File: config.mk
export PLATFORM = asap7
export DESIGN_NAME = led_pulse_stretcher
export DESIGN_NICKNAME = d
export VERILOG_FILES = /design/src/rtl/led_pulse_stretcher_pkg.sv /design/src/rtl/led_pulse_stretcher_rising_edge_detect.sv /design/src/rtl/led_pulse_stretcher.sv
export SDC_FILE = /design/constraint.sdc
export NUM_CORES = 1
export LEC_CHECK = 0
export ABC_AREA = 1
export BUFFER_PORTS_ARGS = -buffer_cell BUFx2_ASAP7_75t_R
export CORE_AREA = 1 1 9.8 9.2
export CORNER = TC
export DETAILED_ROUTE_END_ITERATION = 10
export DIE_AREA = 0 0 10.8 10.2
export MAX_ROUTING_LAYER = M5
export REMOVE_ABC_BUFFERS = 1
export SETUP_SLACK_MARGIN = 20.0
export SYNTH_ARGS = -nofsm -noshare
export SYNTH_HDL_FRONTEND = slang
export SYNTH_SLANG_ARGS = --single-unit
File: constraint.sdc
# times in ps, capacitances in fF
create_clock -name i_clk -period 420 [get_ports i_clk]
set_clock_uncertainty 20 [all_clocks]
set_input_delay 63 -clock i_clk [delete_from_list [all_inputs] [get_ports i_clk]]
set_output_delay 63 -clock i_clk [all_outputs]
set_load 1 [all_outputs]
File: src/rtl/led_pulse_stretcher_pkg.sv
// Shared state encodings and counter-sizing helper for the LED pulse stretcher
// and the switch debounce filter.
package led_pulse_stretcher_pkg;

    localparam logic [1:0] ST_IDLE = 2'd0;
    localparam logic [1:0] ST_ON   = 2'd1;
    localparam logic [1:0] ST_GAP  = 2'd2;

    // Bits needed to count 0 .. max(a,b)-1; a single bit when both are 1.
    function automatic int unsigned cnt_width(input int unsigned a, input int unsigned b);
        int unsigned m;
        m = (a > b) ? a : b;
        return (m > 1) ? $clog2(m) : 1;
    endfunction

endpackage

File: src/rtl/led_pulse_stretcher_rising_edge_detect.sv
// Registered 0->1 detector on a clean level; the history register follows the
// level through reset so a level held high across reset release is not an edge.
module rising_edge_detect (
    input  logic i_clk,
    input  logic i_rst_n,
    input  logic i_level,
    output logic o_rise
);

    logic r_prev;

    always_ff @(posedge i_clk) begin
        r_prev <= i_level;
    end

    assign o_rise = i_rst_n & i_level & ~r_prev;

endmodule

File: src/rtl/led_pulse_stretcher.sv
// Stretches each rising edge of i_event into a fixed-length LED pulse followed
// by a guaranteed dark gap; edges arriving while busy are counted and replayed.
module led_pulse_stretcher
    import led_pulse_stretcher_pkg::*;
#(
    parameter int ON_CYCLES  = 250000,
    parameter int OFF_CYCLES = 250000,
    parameter int PEND_DEPTH = 7
) (
    input  logic                              i_clk,
    input  logic                              i_rst_n,
    input  logic                              i_event,
    output logic                              o_led,
    output logic                              o_busy,
    output logic [$clog2(PEND_DEPTH+1)-1:0]   o_pending,
    output logic                              o_overflow
);

    if (ON_CYCLES < 1 || OFF_CYCLES < 1 || PEND_DEPTH < 1) begin : g_bad_params
        $error("led_pulse_stretcher: ON_CYCLES, OFF_CYCLES and PEND_DEPTH must all be >= 1");
    end

    localparam int unsigned CW = cnt_width(ON_CYCLES, OFF_CYCLES);
    localparam int unsigned PW = $clog2(PEND_DEPTH + 1);

    localparam logic [CW-1:0] ON_LAST  = CW'(ON_CYCLES - 1);
    localparam logic [CW-1:0] OFF_LAST = CW'(OFF_CYCLES - 1);
    localparam logic [PW-1:0] PEND_MAX = PW'(PEND_DEPTH);

    logic          ev;
    logic [1:0]    state;
    logic [1:0]    state_nx;
    logic [CW-1:0] cnt;
    logic [CW-1:0] cnt_nx;
    logic          led_nx;
    logic [PW-1:0] pend_nx;
    logic          ovf_nx;
    logic          push;

    rising_edge_detect u_edge (
        .i_clk   (i_clk),
        .i_rst_n (i_rst_n),
        .i_level (i_event),
        .o_rise  (ev)
    );

    always_comb begin
        state_nx = state;
        led_nx   = o_led;
        cnt_nx   = cnt + 1'b1;
        pend_nx  = o_pending;
        ovf_nx   = o_overflow;
        push     = 1'b0;

        case (state)
            ST_IDLE: begin
                cnt_nx = '0;
                if (ev) begin
                    state_nx = ST_ON;
                    led_nx   = 1'b1;
                end
            end
            ST_ON: begin
                push = ev;
                if (cnt == ON_LAST) begin
                    state_nx = ST_GAP;
                    led_nx   = 1'b0;
                    cnt_nx   = '0;
                end
            end
            ST_GAP: begin
                if (cnt == OFF_LAST) begin
                    cnt_nx = '0;
                    if (o_pending != '0) begin
                        // Replay the oldest queued edge; a same-cycle edge takes its slot.
                        state_nx = ST_ON;
                        led_nx   = 1'b1;
                        pend_nx  = o_pending - 1'b1;
                        push     = ev;
                    end else if (ev) begin
                        state_nx = ST_ON;
                        led_nx   = 1'b1;
                    end else begin
                        state_nx = ST_IDLE;
                    end
                end else begin
                    push = ev;
                end
            end
            default: begin
                state_nx = ST_IDLE;
                led_nx   = 1'b0;
                cnt_nx   = '0;
            end
        endcase

        if (push) begin
            if (pend_nx < PEND_MAX) begin
                pend_nx = pend_nx + 1'b1;
            end else begin
                ovf_nx = 1'b1;
            end
        end
    end

    always_ff @(posedge i_clk) begin
        if (!i_rst_n) begin
            state      <= ST_IDLE;
            o_led      <= 1'b0;
            cnt        <= '0;
            o_pending  <= '0;
            o_overflow <= 1'b0;
        end else begin
            state      <= state_nx;
            o_led      <= led_nx;
            cnt        <= cnt_nx;
            o_pending  <= pend_nx;
            o_overflow <= ovf_nx;
        end
    end

    assign o_busy = (state != ST_IDLE);

endmodule

# --- Yosys cells after proc, flatten, opt, wreduce, memory -nomap -nowiden ---
# Index checks and enable logic that the tools add are counted.
word_totals:
  register_bits: 26
  output_inout_bits: 6
  elab_cells: 49
op_classes:
  addsub: 3
  n_lt_le_gt_ge: 1
  eq_ne: 6
  n_mux: 19
  bitwise: 6
  n_reduce_logical: 8
ops:
  columns: ["cell", "count"]
  rows:
  - ["18-bit by 1-bit adder with 18-bit output (second input constant)", 1]
  - ["18-bit == test (second input constant)", 1]
  - ["3-bit 2-to-1 mux", 5]
  - ["1-bit 2-to-1 mux", 8]
  - ["2-bit 2-to-1 mux", 3]
  - ["2-bit inequality test (second input constant)", 3]
  - ["2-bit case mux with 3 select lines", 1]
  - ["1-bit NOT", 4]
  - ["2-bit AND reduction", 2]
  - ["3-bit by 1-bit adder with 3-bit output (second input constant)", 1]
  - ["3-bit less-than comparator (second input constant)", 1]
  - ["1-bit case mux with 3 select lines", 1]
  - ["3-bit AND reduction", 1]
  - ["3-bit nonzero test", 1]
  - ["3-bit OR reduction", 1]
  - ["3-bit by 1-bit subtractor with 3-bit output (second input constant)", 1]
  - ["1-bit AND", 2]
  - ["2-bit by 1-bit == test with 1-bit output (second input constant)", 1]
  - ["2-bit == test (second input constant)", 1]
  - ["2-bit logical NOT", 1]
  - ["1-bit case mux with 2 select lines", 1]
  - ["2-bit nonzero test", 1]
  - ["2-bit OR reduction", 1]

# --- Depth between registers and ports, before layout ---
# Gate-level depths: netlist (run 1).
logic_depth:
  depth_word: 7
  mapped_depth: 11

# --- Modules after synthesis ---
# Synthesis (run 1) repeated with hierarchy kept, for this count alone.
hier_totals:
  hier_cells: 188
  area_unflattened_um2: 24.378
modules_own_cells:
  columns: ["module", "n_inst", "cells_each", "area_each_um2", "seq_area_each_um2"]
  rows:
  - ["led_pulse_stretcher", 1, 184, 23.751, 7.290]
  - ["rising_edge_detect", 1, 4, 0.627, 0.292]

# --- Worst setup path after synthesis (run 1) ---
# OpenSTA, ideal clock, no wires.
synth_timing:
  kind: "register to register"
  startpoint: "reg cnt[0]"
  endpoint: "reg cnt[9]"
  arrival_time_ps: 268.8
  setup_slack_ps: 111.1
  stages_incl_launch_ff: 12
  n_path_buf: 0
  path_cell_list: "DFFHQNx1 NOR2x2 NAND2x2 NOR2x2 NAND2x2 NOR2x2 INVx3 NAND2x2 NOR2x2 INVx4 AO21x2 NOR2x2"
synth_between:
  elab_chain_len: 2
  elab_cells_between_ends: 3
synth_rtl:
  columns: ["item", "line", "source"]
  rows:
  - ["from (decl)", "led_pulse_stretcher.sv:33", "logic [CW-1:0] cnt;"]
  - ["from (signal assigned)", "led_pulse_stretcher.sv:116", "cnt <= cnt_nx;"]
  - ["branches (longest 2 deep; another with 18-bit by 1-bit adder with 18-bit output)", null, null]
# Several ways; the timed one is not identified.
# A chain may end at the register's enable or synchronous reset.

# --- Final worst setup path (run 1) ---
# Same ends and word-level chain as after synthesis.

==> results of run 1 <==
power by group:
group          leakage [nW]  internal, mW  switching [mW]
logic                  15.1       0.00229         0.00394
registers              5.70        0.0732        0.000573
clock network         0.341        0.0118          0.0224
cell usage after synthesis:
library cell | number | area (µm²)
INVx3 | 2 | 0.1458
OAI21x1 | 4 | 0.4666
NAND2x2 | 3 | 0.4374
NOR3x1 | 2 | 0.3208
AO21x2 | 1 | 0.1021
NAND3x1 | 4 | 0.6415
AO21x1 | 8 | 0.6998
AND3x4 | 9 | 1.837
AOI21x1 | 9 | 1.050
OR3x1 | 3 | 0.2624
NAND2x1 | 21 | 1.837
NOR2x1 | 20 | 1.750
BUFx12f | 1 | 0.2624
DFFHQNx1 | 26 | 7.582
AND2x2 | 6 | 0.5249
OR2x2 | 2 | 0.1750
OA21x2 | 3 | 0.3062
INVx1 | 21 | 0.9185
AND3x1 | 8 | 0.6998
INVx2 | 1 | 0.05832
AOI221x1 | 1 | 0.2041
NOR2x2 | 6 | 0.8748
XOR2x2 | 3 | 0.4811
INVx4 | 1 | 0.08748
final cells by class:
cell class	instances	area [µm²]
multi-input cells	113	12.67
well taps	60	1.750
inverters	25	1.210
fillers	355	46.66
clock buffers	4	0.3353
repair buffers	9	0.6561
flip-flops and latches	26	7.582
path summary, 6_finish.rpt:
kind,end,cells after the start,slack [ps]
hold reg to reg,o_overflow$_SDFFE_PN0P_,1,32
setup / recovery,cnt[9]$_SDFF_PP0_,11,74
setup reg to reg,cnt[9]$_SDFF_PP0_,11,74
hold / removal,u_edge.r_prev$_DFF_P_,2,6
layer usage:
metal  vias up  global-route usage  part of all wire
M2         632             0.07758              0.44
M7           -                   -                 0
M4           7            0.007156             0.043
M3          28             0.07097              0.48
M5           0             0.01652             0.032
M6           0                   -                 0
M1         546                   -                 -
stage by stage:
step | utilization | area (µm²) | total power, mW
floorplan | - | 21.46 | 0.08187
global placement | 0.3358 | 23.79 | 0.08340
detailed placement | 0.3358 | 23.79 | 0.08339
CTS | 0.3416 | 24.20 | 0.1153
global route | 0.3416 | 24.20 | 0.1177
finish | 0.3416 | 24.20 | 0.1142
logic make-up after synthesis:
logic type / after synthesis / share of synthesized area
buffers and inverters: 26 / 0.06779
flip-flops: 26 / 0.3490
XOR/XNOR: 3 / 0.02215
AND/OR/NAND/NOR: 84 / 0.4309
AO/OA/AOI/OAI: 26 / 0.1302
sequential cells by signal, summed over array words and instances (netlist names):
| register | count |
|---|---|
| cnt | 18 |
| o_led | 1 |
| state | 2 |
| o_pending | 3 |
| o_overflow | 1 |
| u_edge.r_prev | 1 |
==> reports/qor.yml, run 1 <==
status:
  status: "finished clean"
sta:
  tns_ps: 0
  rsz0062_at_grt: "false"
  relSlewSlack: 0.7464
  period_share: 0.8248
  fmax_mhz: 2887
  hold_ws_ps: 6.085
  setup_viol: 0
  hold_viol_final: 0
  slew_viol_final: 0
  period_needed_ps: 346.4
  fin_ws_ps: 73.59
  worst_pin_slew_ps: 81.16
worst_setup_path:
  start_kind: "flop"
  max_stage_delay_ps: 77
  critPathTopFamily: "simple AND/OR/NAND/NOR gates"
  cp_common_cell: "NOR2x2"
  worst_ep_required_time_ps: 441
  rr_startpoint: "cnt[0]$_SDFF_PP0_"
  cp_slowest_cell: "DFFHQNx1"
  crit_type: "flop to flop"
  cp_cell_sequence: "NOR2x2 > NAND2x2 > NOR2x2 > NAND2x2 > NOR2x2 > INVx3 > NAND2x2 > NOR2x2 > INVx4 > AO21x2 > NOR2x2"
  cp.buffers_inverters: 2
  cp_max_fo: 15
  worst_ep_arrival_time_ps: 368
  crit_start: "cnt[0]$_SDFF_PP0_"
  crit_path_end_kind: "flop"
floorplanning:
  design.die.area_um2: 110.2
  core_area_um2: 70.86
  die_h_um: 10.20
  row_count: 30
  io-pin-count: 9
  initial_utilization: 0.3066
  dieWidth_um: 10.80
pwr:
  leakage_nw: 21.11
  ir_drop_v: 0.001058
  p_per_area_mw_per_mm2: 4717
logic_synthesis:
  avgSynthCellArea_um2: 0.1317
  yosys_warnings: 1
  synth_area_um2: 21.72
  ys_ff_latch: 26
  ys_seq_area_frac: 0.3490
  synth_cell_types: 24
  syn_inst: 165
clock_network:
  cts_resized: 0
  cts.clk_slew.worst_paths_ps: 44
  worstSkewPairLatency_ps: 51
  clockRootBuffer: "BUFx2"
  cts_sinks: 26
  htree_levels: 1
  cts_tree: "done"
  cts_max_path_buffers: 2
  cts_setup_buffers: 0
  ctsHoldBuffers: 1
  numCtsBuffers: 3
routing:
  drtIter0Drc: 19
  num_vias: 1213
  wl_m4_um: 12
  m3_length_um: 134
  drt-wirelength-per-cell_um: 1.186
  detail_route.vias_per_cell: 5.118
  first_pass_iters: 3
  drc: 0
  drtAntennaViolNets: 0
  totalWireLength_um: 281
  wl_m2_um: 125
global_route:
  overflow: 0
  grt_max_degree: 16
  grtUsageTotal: 0.04602
  grt_pass1_vias: 1220
  grt_pass1_wl_um: 501
placed_design:
  gp_congestion: 0.5755
  placed_cells: 232
  place_ws_ps: 74.58
  hpwl_um: 232.1
  io_buffer_count: 8
hold_path:
  min-delay-start: "i_event"
  hold_path_class: "input port to flop"
final_layout:
  diodes: 0
  final_common_cell: "DFFHQNx1"
  nNetsFinal: 181
  layout-area-overhead-vs-synth_pct: 11.41
  drive_gt1_frac: 0.2825
  final_cells: 237
  final_cell_mix: "DFFHQNx1, INVx1, NAND2x1"
job:
  drv_cap: 0
Note: power is estimated with default switching activity, not from simulation.
==> run 2, diff against run 1 <==
ABC_AREA = 0   (was 1)
CORE_AREA = 1 1 9.2 8.6   (was 1 1 9.8 9.2)
DIE_AREA = 0 0 10.2 9.6   (was 0 0 10.8 10.2)
clock period = 327 ps   (was 420 ps; I/O delays follow)
==> run 2 against run 1 <==
Critical path depth down 4; count of clock-buffer cells in the layout down 1; sequential share of layout area up 1.6 points; hold slack better by 1.3 ps; via count up 8.3%; area after synthesis down 14%; cell count down 2.5%; non-clock buffer count up 23; fmax up 14%; largest power group unchanged; core utilization up 4.6 points.
==> reports/qor.yml, run 2 <==
floorplanning:
  design.die.area_um2: 97.92  # -11%
  initial_utilization: 0.3130  # +0.006391
  row_count: 27  # -10%
  die_h_um: 9.600  # -5.9%
  core_area_um2: 59.44  # -16%
  dieWidth_um: 10.20  # -5.6%
  io-pin-count: 9  # unchanged
placed_design:
  hpwl_um: 223.3  # -3.8%
  placed_cells: 214  # -7.8%
  gp_congestion: 0.5764  # +0.16%
  io_buffer_count: 8  # unchanged
  place_ws_ps: 12.79  # -61.78 ps
worst_setup_path:
  path_depth: 7  # -4
  cp_slowest_cell: "DFFHQNx1"
  start_kind: "flop"
  reg2regPathDepth: 7  # -4
  cp_max_fo: 7  # -8
  max_stage_delay_ps: 62  # -14 ps
  cp_cell_sequence: "OR4x1 > BUFx3 > OR4x1 > BUFx3 > AOI21x1 > OA211x2 > OA211x2"
  worst_ep_required_time_ps: 349  # -93 ps
  crit_path_end_kind: "flop"
  worst_ep_arrival_time_ps: 326  # -42 ps
  critPathTopFamily: "simple AND/OR/NAND/NOR gates"
  crit_type: "flop to flop"
  cp.buffers_inverters: 2  # unchanged
final_layout:
  layout-area-overhead-vs-synth_pct: 23.75
  reg_top3: "cnt: 18 flops, o_pending: 3 flops, state: 2 flops"
  post-route-util: 0.3873  # +0.04573
  drive_gt1_frac: 0.3672  # +0.08475
  final_cells: 231  # -2.5%
  regMostFlops: "cnt"
  nNetsFinal: 181  # unchanged
  diodes: 0  # unchanged
  largest_reg_flops: 18  # unchanged
  final_cell_mix: "DFFHQNx1, BUFx3, NAND2x1"
  final_common_cell: "DFFHQNx1"
sta:
  fin_ws_ps: 22.49  # -51.10 ps
  fmax_mhz: 3284  # +14%
  period_share: 0.9312  # +0.1064
  period_needed_ps: 304.5  # -41.90 ps
  slew_viol_final: 0  # unchanged
  relSlewSlack: 0.7841  # +0.03771
  hold_viol_final: 0  # unchanged
  worst_pin_slew_ps: 69.10  # -12.07 ps
  setup_viol: 0  # unchanged
  rsz0062_at_grt: "true"
pwr:
  power_uw: 141.7  # +24%
  p_per_area_mw_per_mm2: 6156  # +30%
  leakage_nw: 23.29  # +10%
  ir_drop_v: 0.001832  # +73%
hold_path:
  hold_path_class: "input port to flop"
  holdPathStages: 3  # +1
logic_synthesis:
  avgSynthCellArea_um2: 0.1292  # -1.9%
  yosys.area_share.adder: 0  # unchanged
  async_flop_share: 0  # unchanged
  synth.most_common_cell: "DFFHQNx1"
  syn_inst: 144  # -13%
  ys_seq_area_frac: 0.4075  # +0.05853
  yosys.area.top_type: "DFFHQNx1"
  synth_area_um2: 18.60  # -14%
  synth_cell_types: 24  # unchanged
  yosys_warnings: 1  # unchanged
  synth-compound-area-share: 0.1442  # +0.01400
  synth_comb_area_leader: "simple AND/OR/NAND/NOR gates"
  synth_common_cells: "DFFHQNx1, AND3x1, NAND2x1, INVx1, OR3x1"
  synth_ff_type: "DFFHQNx1"
  synth_simple_gate_area_share: 0.3472  # -0.08369
  ys_ff_latch: 26  # unchanged
  synth_area_leaders: "DFFHQNx1, AND3x1, NAND2x1"
  synth_top_area_frac: 0.4075  # +0.05853
  synth_xor_area_frac: 0.05251  # +0.03036
clock_network:
  clockRootBuffer: "BUFx2"
  htree_levels: 1  # unchanged
  worstSkewPairLatency_ps: 53  # +2 ps
  cts.clk_slew.worst_paths_ps: 48  # +4 ps
  cts_max_path_buffers: 2  # unchanged
  cts_sinks: 26  # unchanged
  numCtsBuffers: 3  # unchanged
  cts_tree: "done"
global_route:
  grt_pass1_wl_um: 531  # +6.0%
  grt_max_degree: 19  # +3
  grt_pass1_vias: 1290  # +5.7%
  overflow: 0  # unchanged
  grtUsageTotal: 0.05328  # +0.007264
routing:
  num_vias: 1314  # +8.3%
  first_pass_iters: 2  # -1
  drt-wirelength-per-cell_um: 1.303  # +9.9%
  drc: 0  # unchanged
  drtAntennaViolNets: 0  # unchanged
  detail_route.vias_per_cell: 5.688  # +11%
  totalWireLength_um: 301  # +7.1%
  drtIter0Drc: 25  # +6
status:
  status: "finished clean"
job:
  drv_cap: 0  # unchanged
## run 2: changes by cell type after synthesis, sizes merged, moves of 3 or more
cell	before	now
OA211	0	4
AND4	0	6
OR4	0	3
NAND3	4	1
NOR2	26	3
INV	25	14
OR3	3	9
NAND2	24	17
AOI21	9	4
OR2	2	5
## run 2: worst register-to-register path, delay by kind of cell, from the launching register on
kind,cells,stage delay (ps)
and+or+nand+nor,2,91
AOI/OAI and AO/OA,3,65
DFF,1,62
buffers and inverters,2,56
## run 2: through the flow
step | cell area (µm²) | TNS (ps) | hold WS (ps)
after global routing | 23.02 | 0 | 4.624
after CTS | 22.83 | 0 | 6.464
after detailed placement | 21.43 | 0 | 37.64
after global placement | 21.43 | 0 | 37.47
after floorplan | 18.31 | -30.24 | 18.44
final | 23.02 | 0 | 7.346
## run 2: area by class of cell
type | count | area, µm²
multi-input cells | 101 | 10.26
flip-flops and latches | 26 | 7.582
clock buffers | 3 | 0.2187
fillers | 281 | 36.42
repair buffers | 32 | 2.697
clock inverters | 1 | 0.07290
inverters | 14 | 0.6124
well taps | 54 | 1.575
## run 2: final timing paths
kind	start	endpoint	slack (ps)
max	cnt[1]$_SDFF_PP0_	o_led$_SDFFE_PN0P_	22
min	i_event	u_edge.r_prev$_DFF_P_	7
max reg2reg	cnt[1]$_SDFF_PP0_	o_led$_SDFFE_PN0P_	22
min reg2reg	cnt[15]$_SDFF_PP0_	cnt[15]$_SDFF_PP0_	43
## run 2: routing by layer
layer  vias up  GRT usage  wire length, µm
M4           2    0.01709               20
M5           0   0.002668                0
M7           -          -                0
M6           0          -                0
M2         717    0.09765              134
M1         554          -                -
M3          41    0.08088              146
## run 2: cells by family after synthesis
group,after synthesis
buffers and inverters,17
AOI/OAI and AO/OA,25
xor gates and xnor gates,6
DFF,26
and+or+nand+nor,70
## run 2: power breakdown
| group | internal [mW] | switching (mW) | total, mW | leakage, nW |
|---|---|---|---|---|
| Combinational | 0.00279 | 0.00349 | 0.00630 | 17.3 |
| Clock | 0.0109 | 0.0300 | 0.0409 | 0.281 |
| Sequential | 0.0938 | 0.000754 | 0.0945 | 5.70 |
## run 2: repair_timing
action	4_1_cts	5_1_grt
endpoints found under the hold margin	3	0
endpoints found under the setup margin	6	11
gates resized for setup	1	1
pin swaps	1	7
setup buffers	8	2
gates cloned	0	0
hold buffers	3	0
==> run 3, diff against run 2 <==
CORE_AREA = 1 1 9.5 8.8   (was 1 1 9.2 8.6)
DIE_AREA = 0 0 10.5 9.8   (was 0 0 10.2 9.6)
SYNTH_HIERARCHICAL = 1   (was unset)
SYNTH_MINIMUM_KEEP_SIZE = 0   (was unset)
==> run 3 against run 2 <==
Worst setup slack got worse by 22 ps; fmax shrank 6.6%; largest cell class unchanged; combinational power up 73%; core utilization rose by 0.35 points.
==> reports/qor.yml, run 3 <==
logic_synthesis:
  yosys.area.top_type: "DFFHQNx1"
  ys_seq_area_frac: 0.3793  # -0.02824
  synth.most_common_cell: "DFFHQNx1"
  yosys_warnings: 33  # +32
  synth_area_leaders: "DFFHQNx1, AND3x1, NAND2x1"
  synth_cell_types: 29  # +21%
  syn_inst: 155  # +7.6%
  async_flop_share: 0  # unchanged
  ys_ff_latch: 26  # unchanged
  avgSynthCellArea_um2: 0.1290  # -0.18%
  synth_ff_type: "DFFHQNx1"
  synth_area_um2: 19.99  # +7.4%
  synth_top_area_frac: 0.3793  # -0.02824
  synth_common_cells: "DFFHQNx1, INVx1, AND3x1, NAND2x1"
clock_network:
  htree_levels: 1  # unchanged
  cts.clk_slew.worst_paths_ps: 50  # +2 ps
  cts_max_path_buffers: 2  # unchanged
  numCtsBuffers: 3  # unchanged
  cts_tree: "done"
  clockRootBuffer: "BUFx2"
  worstSkewPairLatency_ps: 55  # about the same
  cts_sinks: 26  # unchanged
routing:
  detail_route.vias_per_cell: 5.927  # +4.2%
  first_pass_iters: 4  # +2
  num_vias: 1470  # +12%
  drc: 0  # unchanged
  m3_length_um: 164  # +12%
  drtIter0Drc: 56  # +120%
  totalWireLength_um: 362  # +20%
  wl_m2_um: 177  # +32%
  wl_m4_um: 16  # -20%
  drt-wirelength-per-cell_um: 1.460  # +12%
  drtAntennaViolNets: 0  # unchanged
hold_path:
  hold_path_class: "input port to flop"
final_layout:
  final_common_cell: "DFFHQNx1"
  final_cell_area_um2: 24.89  # +8.1%
  regMostFlops: "cnt"
  fillerInstances: 302  # +7.5%
  largest_reg_flops: 18  # unchanged
  diodes: 0  # unchanged
  nNetsFinal: 196  # +8.3%
  drive_gt1_frac: 0.3802  # +0.01298
  layout-area-overhead-vs-synth_pct: 24.51
  post-route-util: 0.3908  # +0.003502
  final_cell_mix: "DFFHQNx1, BUFx3, INVx1"
  reg_top3: "cnt: 18 flops, o_pending: 3 flops, state: 2 flops"
sta:
  period_share: 0.9975  # +0.06627
  relSlewSlack: 0.7869  # +0.002845
  hold_viol_final: 0  # unchanged
  fmax_mhz: 3066  # -6.6%
  setup_viol: 0  # unchanged
  slew_viol_final: 0  # unchanged
  period_needed_ps: 326.2  # +21.67 ps
  rsz0062_at_grt: "true"
  worst_pin_slew_ps: 68.19  # -0.9102 ps
global_route:
  m3_usage: 0.08189  # +0.001004
  grt_max_degree: 16  # -3
  grtUsagem2: 0.1126  # +0.01493
  top_usage_layer: "M2"
  grtUsageTotal: 0.05740  # +0.004120
  overflow: 0  # unchanged
  use_m4: 0.01575  # -0.001332
  grt_pass1_vias: 1364  # +5.7%
  grt_pass1_wl_um: 609  # +15%
worst_setup_path:
  worst_ep_arrival_time_ps: 349  # +23 ps
  start_kind: "flop"
  crit_type: "flop to flop"
  crit_path_end_kind: "flop"
  cp_max_fo: 2  # -5
  worst_ep_required_time_ps: 350  # about the same
floorplanning:
  dieWidth_um: 10.50  # +2.9%
  io-pin-count: 9  # unchanged
  initial_utilization: 0.3139  # +0.0009009
  row_count: 28  # +3.7%
  core_area_um2: 63.69  # +7.1%
  die_h_um: 9.800  # +2.1%
  design.die.area_um2: 102.9  # +5.1%
placed_design:
  io_buffer_count: 8  # unchanged
  place_area_um2: 23.31  # +8.8%
  gp_congestion: 0.5568  # -3.4%
  hpwl_um: 245.1  # +9.8%
job:
  drv_cap: 0  # unchanged
pwr:
  p_per_area_mw_per_mm2: 5918  # -3.9%
  ir_drop_v: 0.001408  # -23%
  leakage_nw: 24.92  # +7.0%
status:
  status: "finished clean"
[run 3: cell types whose count changed after synthesis, moves of 3 or more]
| cell | delta |
|---|---|
| AND2x2 | +3 |
| AND4x1 | -3 |
| NAND2x1 | -6 |
| OR4x1 | +4 |
| OR5x1 | +4 |
[run 3: repair_timing]
item                                    CTS  global route
endpoints found under the setup margin   24            24
setup buffers                             6             3
hold buffers                              2             0
resized for setup                         1             1
cloned                                    1             1
pin swaps                                29            20
hold endpoints to repair                  1             0
[run 3: layout make-up]
| class | count | area (µm²) | share of cell area |
|---|---|---|---|
| Multi-Input combinational cell | 110 | 11.62 | 0.4669 |
| Sequential cell | 26 | 7.582 | 0.3046 |
| Timing Repair Buffer | 36 | 3.062 | 0.1230 |
| Tap cell | 56 | 1.633 | 0.06561 |
| Inverter | 16 | 0.6998 | 0.02812 |
| Clock buffer | 3 | 0.2187 | 0.008787 |
| Clock inverter | 1 | 0.07290 | 0.002929 |
[run 3: kinds of logic (layout without fill, tap and decap cells)]
family,Yosys count,count (layout),synth area share
and+or+nand+nor,72,72,0.3443
buffers and inverters,21,56,0.05398
xor gates and xnor gates,6,6,0.04887
AOI/OAI and AO/OA,30,32,0.1736
DFF,26,26,0.3793
[run 3: worst max-delay path: stages (launching register included)]
cell and delay (ps):
DFFHQNx1 63, BUFx3 23, OR4x1 37, BUFx3 23, OR4x1 40, BUFx3 24, OR3x1 27, AO21x1 22
AOI21x1 12, OA21x2 22
[run 3: through the flow]
stage                     setup TNS, ps  setup WS (ps)  power, mW  hold WS [ps]  std cells
after global placement           -23.98         -8.980     0.1089         34.07        231
after global routing             -22.66         -7.161     0.1508         4.147        248
after CTS                        -7.575         -2.336     0.1478         4.562        244
after detailed placement         -25.89         -9.018     0.1089         33.51        231
final                                 0         0.8159     0.1473         5.298        248
after floorplan                  -91.45         -41.07     0.1055         18.44        150
[run 3: path summary, 6_finish.rpt]
check,startpoint,to,slack [ps],cells after the start
hold / removal,i_event,u_edge/r_prev$_DFF_P_,5,3
setup reg to reg,cnt[0]$_SDFF_PP0_,o_pending[0]$_SDFF_PN0_,0.8,9
setup / recovery,cnt[0]$_SDFF_PP0_,o_pending[0]$_SDFF_PN0_,0.8,9
hold reg to reg,o_overflow$_SDFFE_PN0P_,o_overflow$_SDFFE_PN0P_,34,1
[run 3: layer usage]
metal  vias up  part of all wire
M5           0            0.0083
M3          42              0.45
M7           -                 0
M1         626                 -
M2         793              0.49
M6           0                 0
M4           9             0.044
[run 3: power by group]
part	switching [mW]	internal [mW]
clock network	0.0308	0.0109
logic	0.00511	0.00577
registers	0.000367	0.0943
total	0.0363	0.111
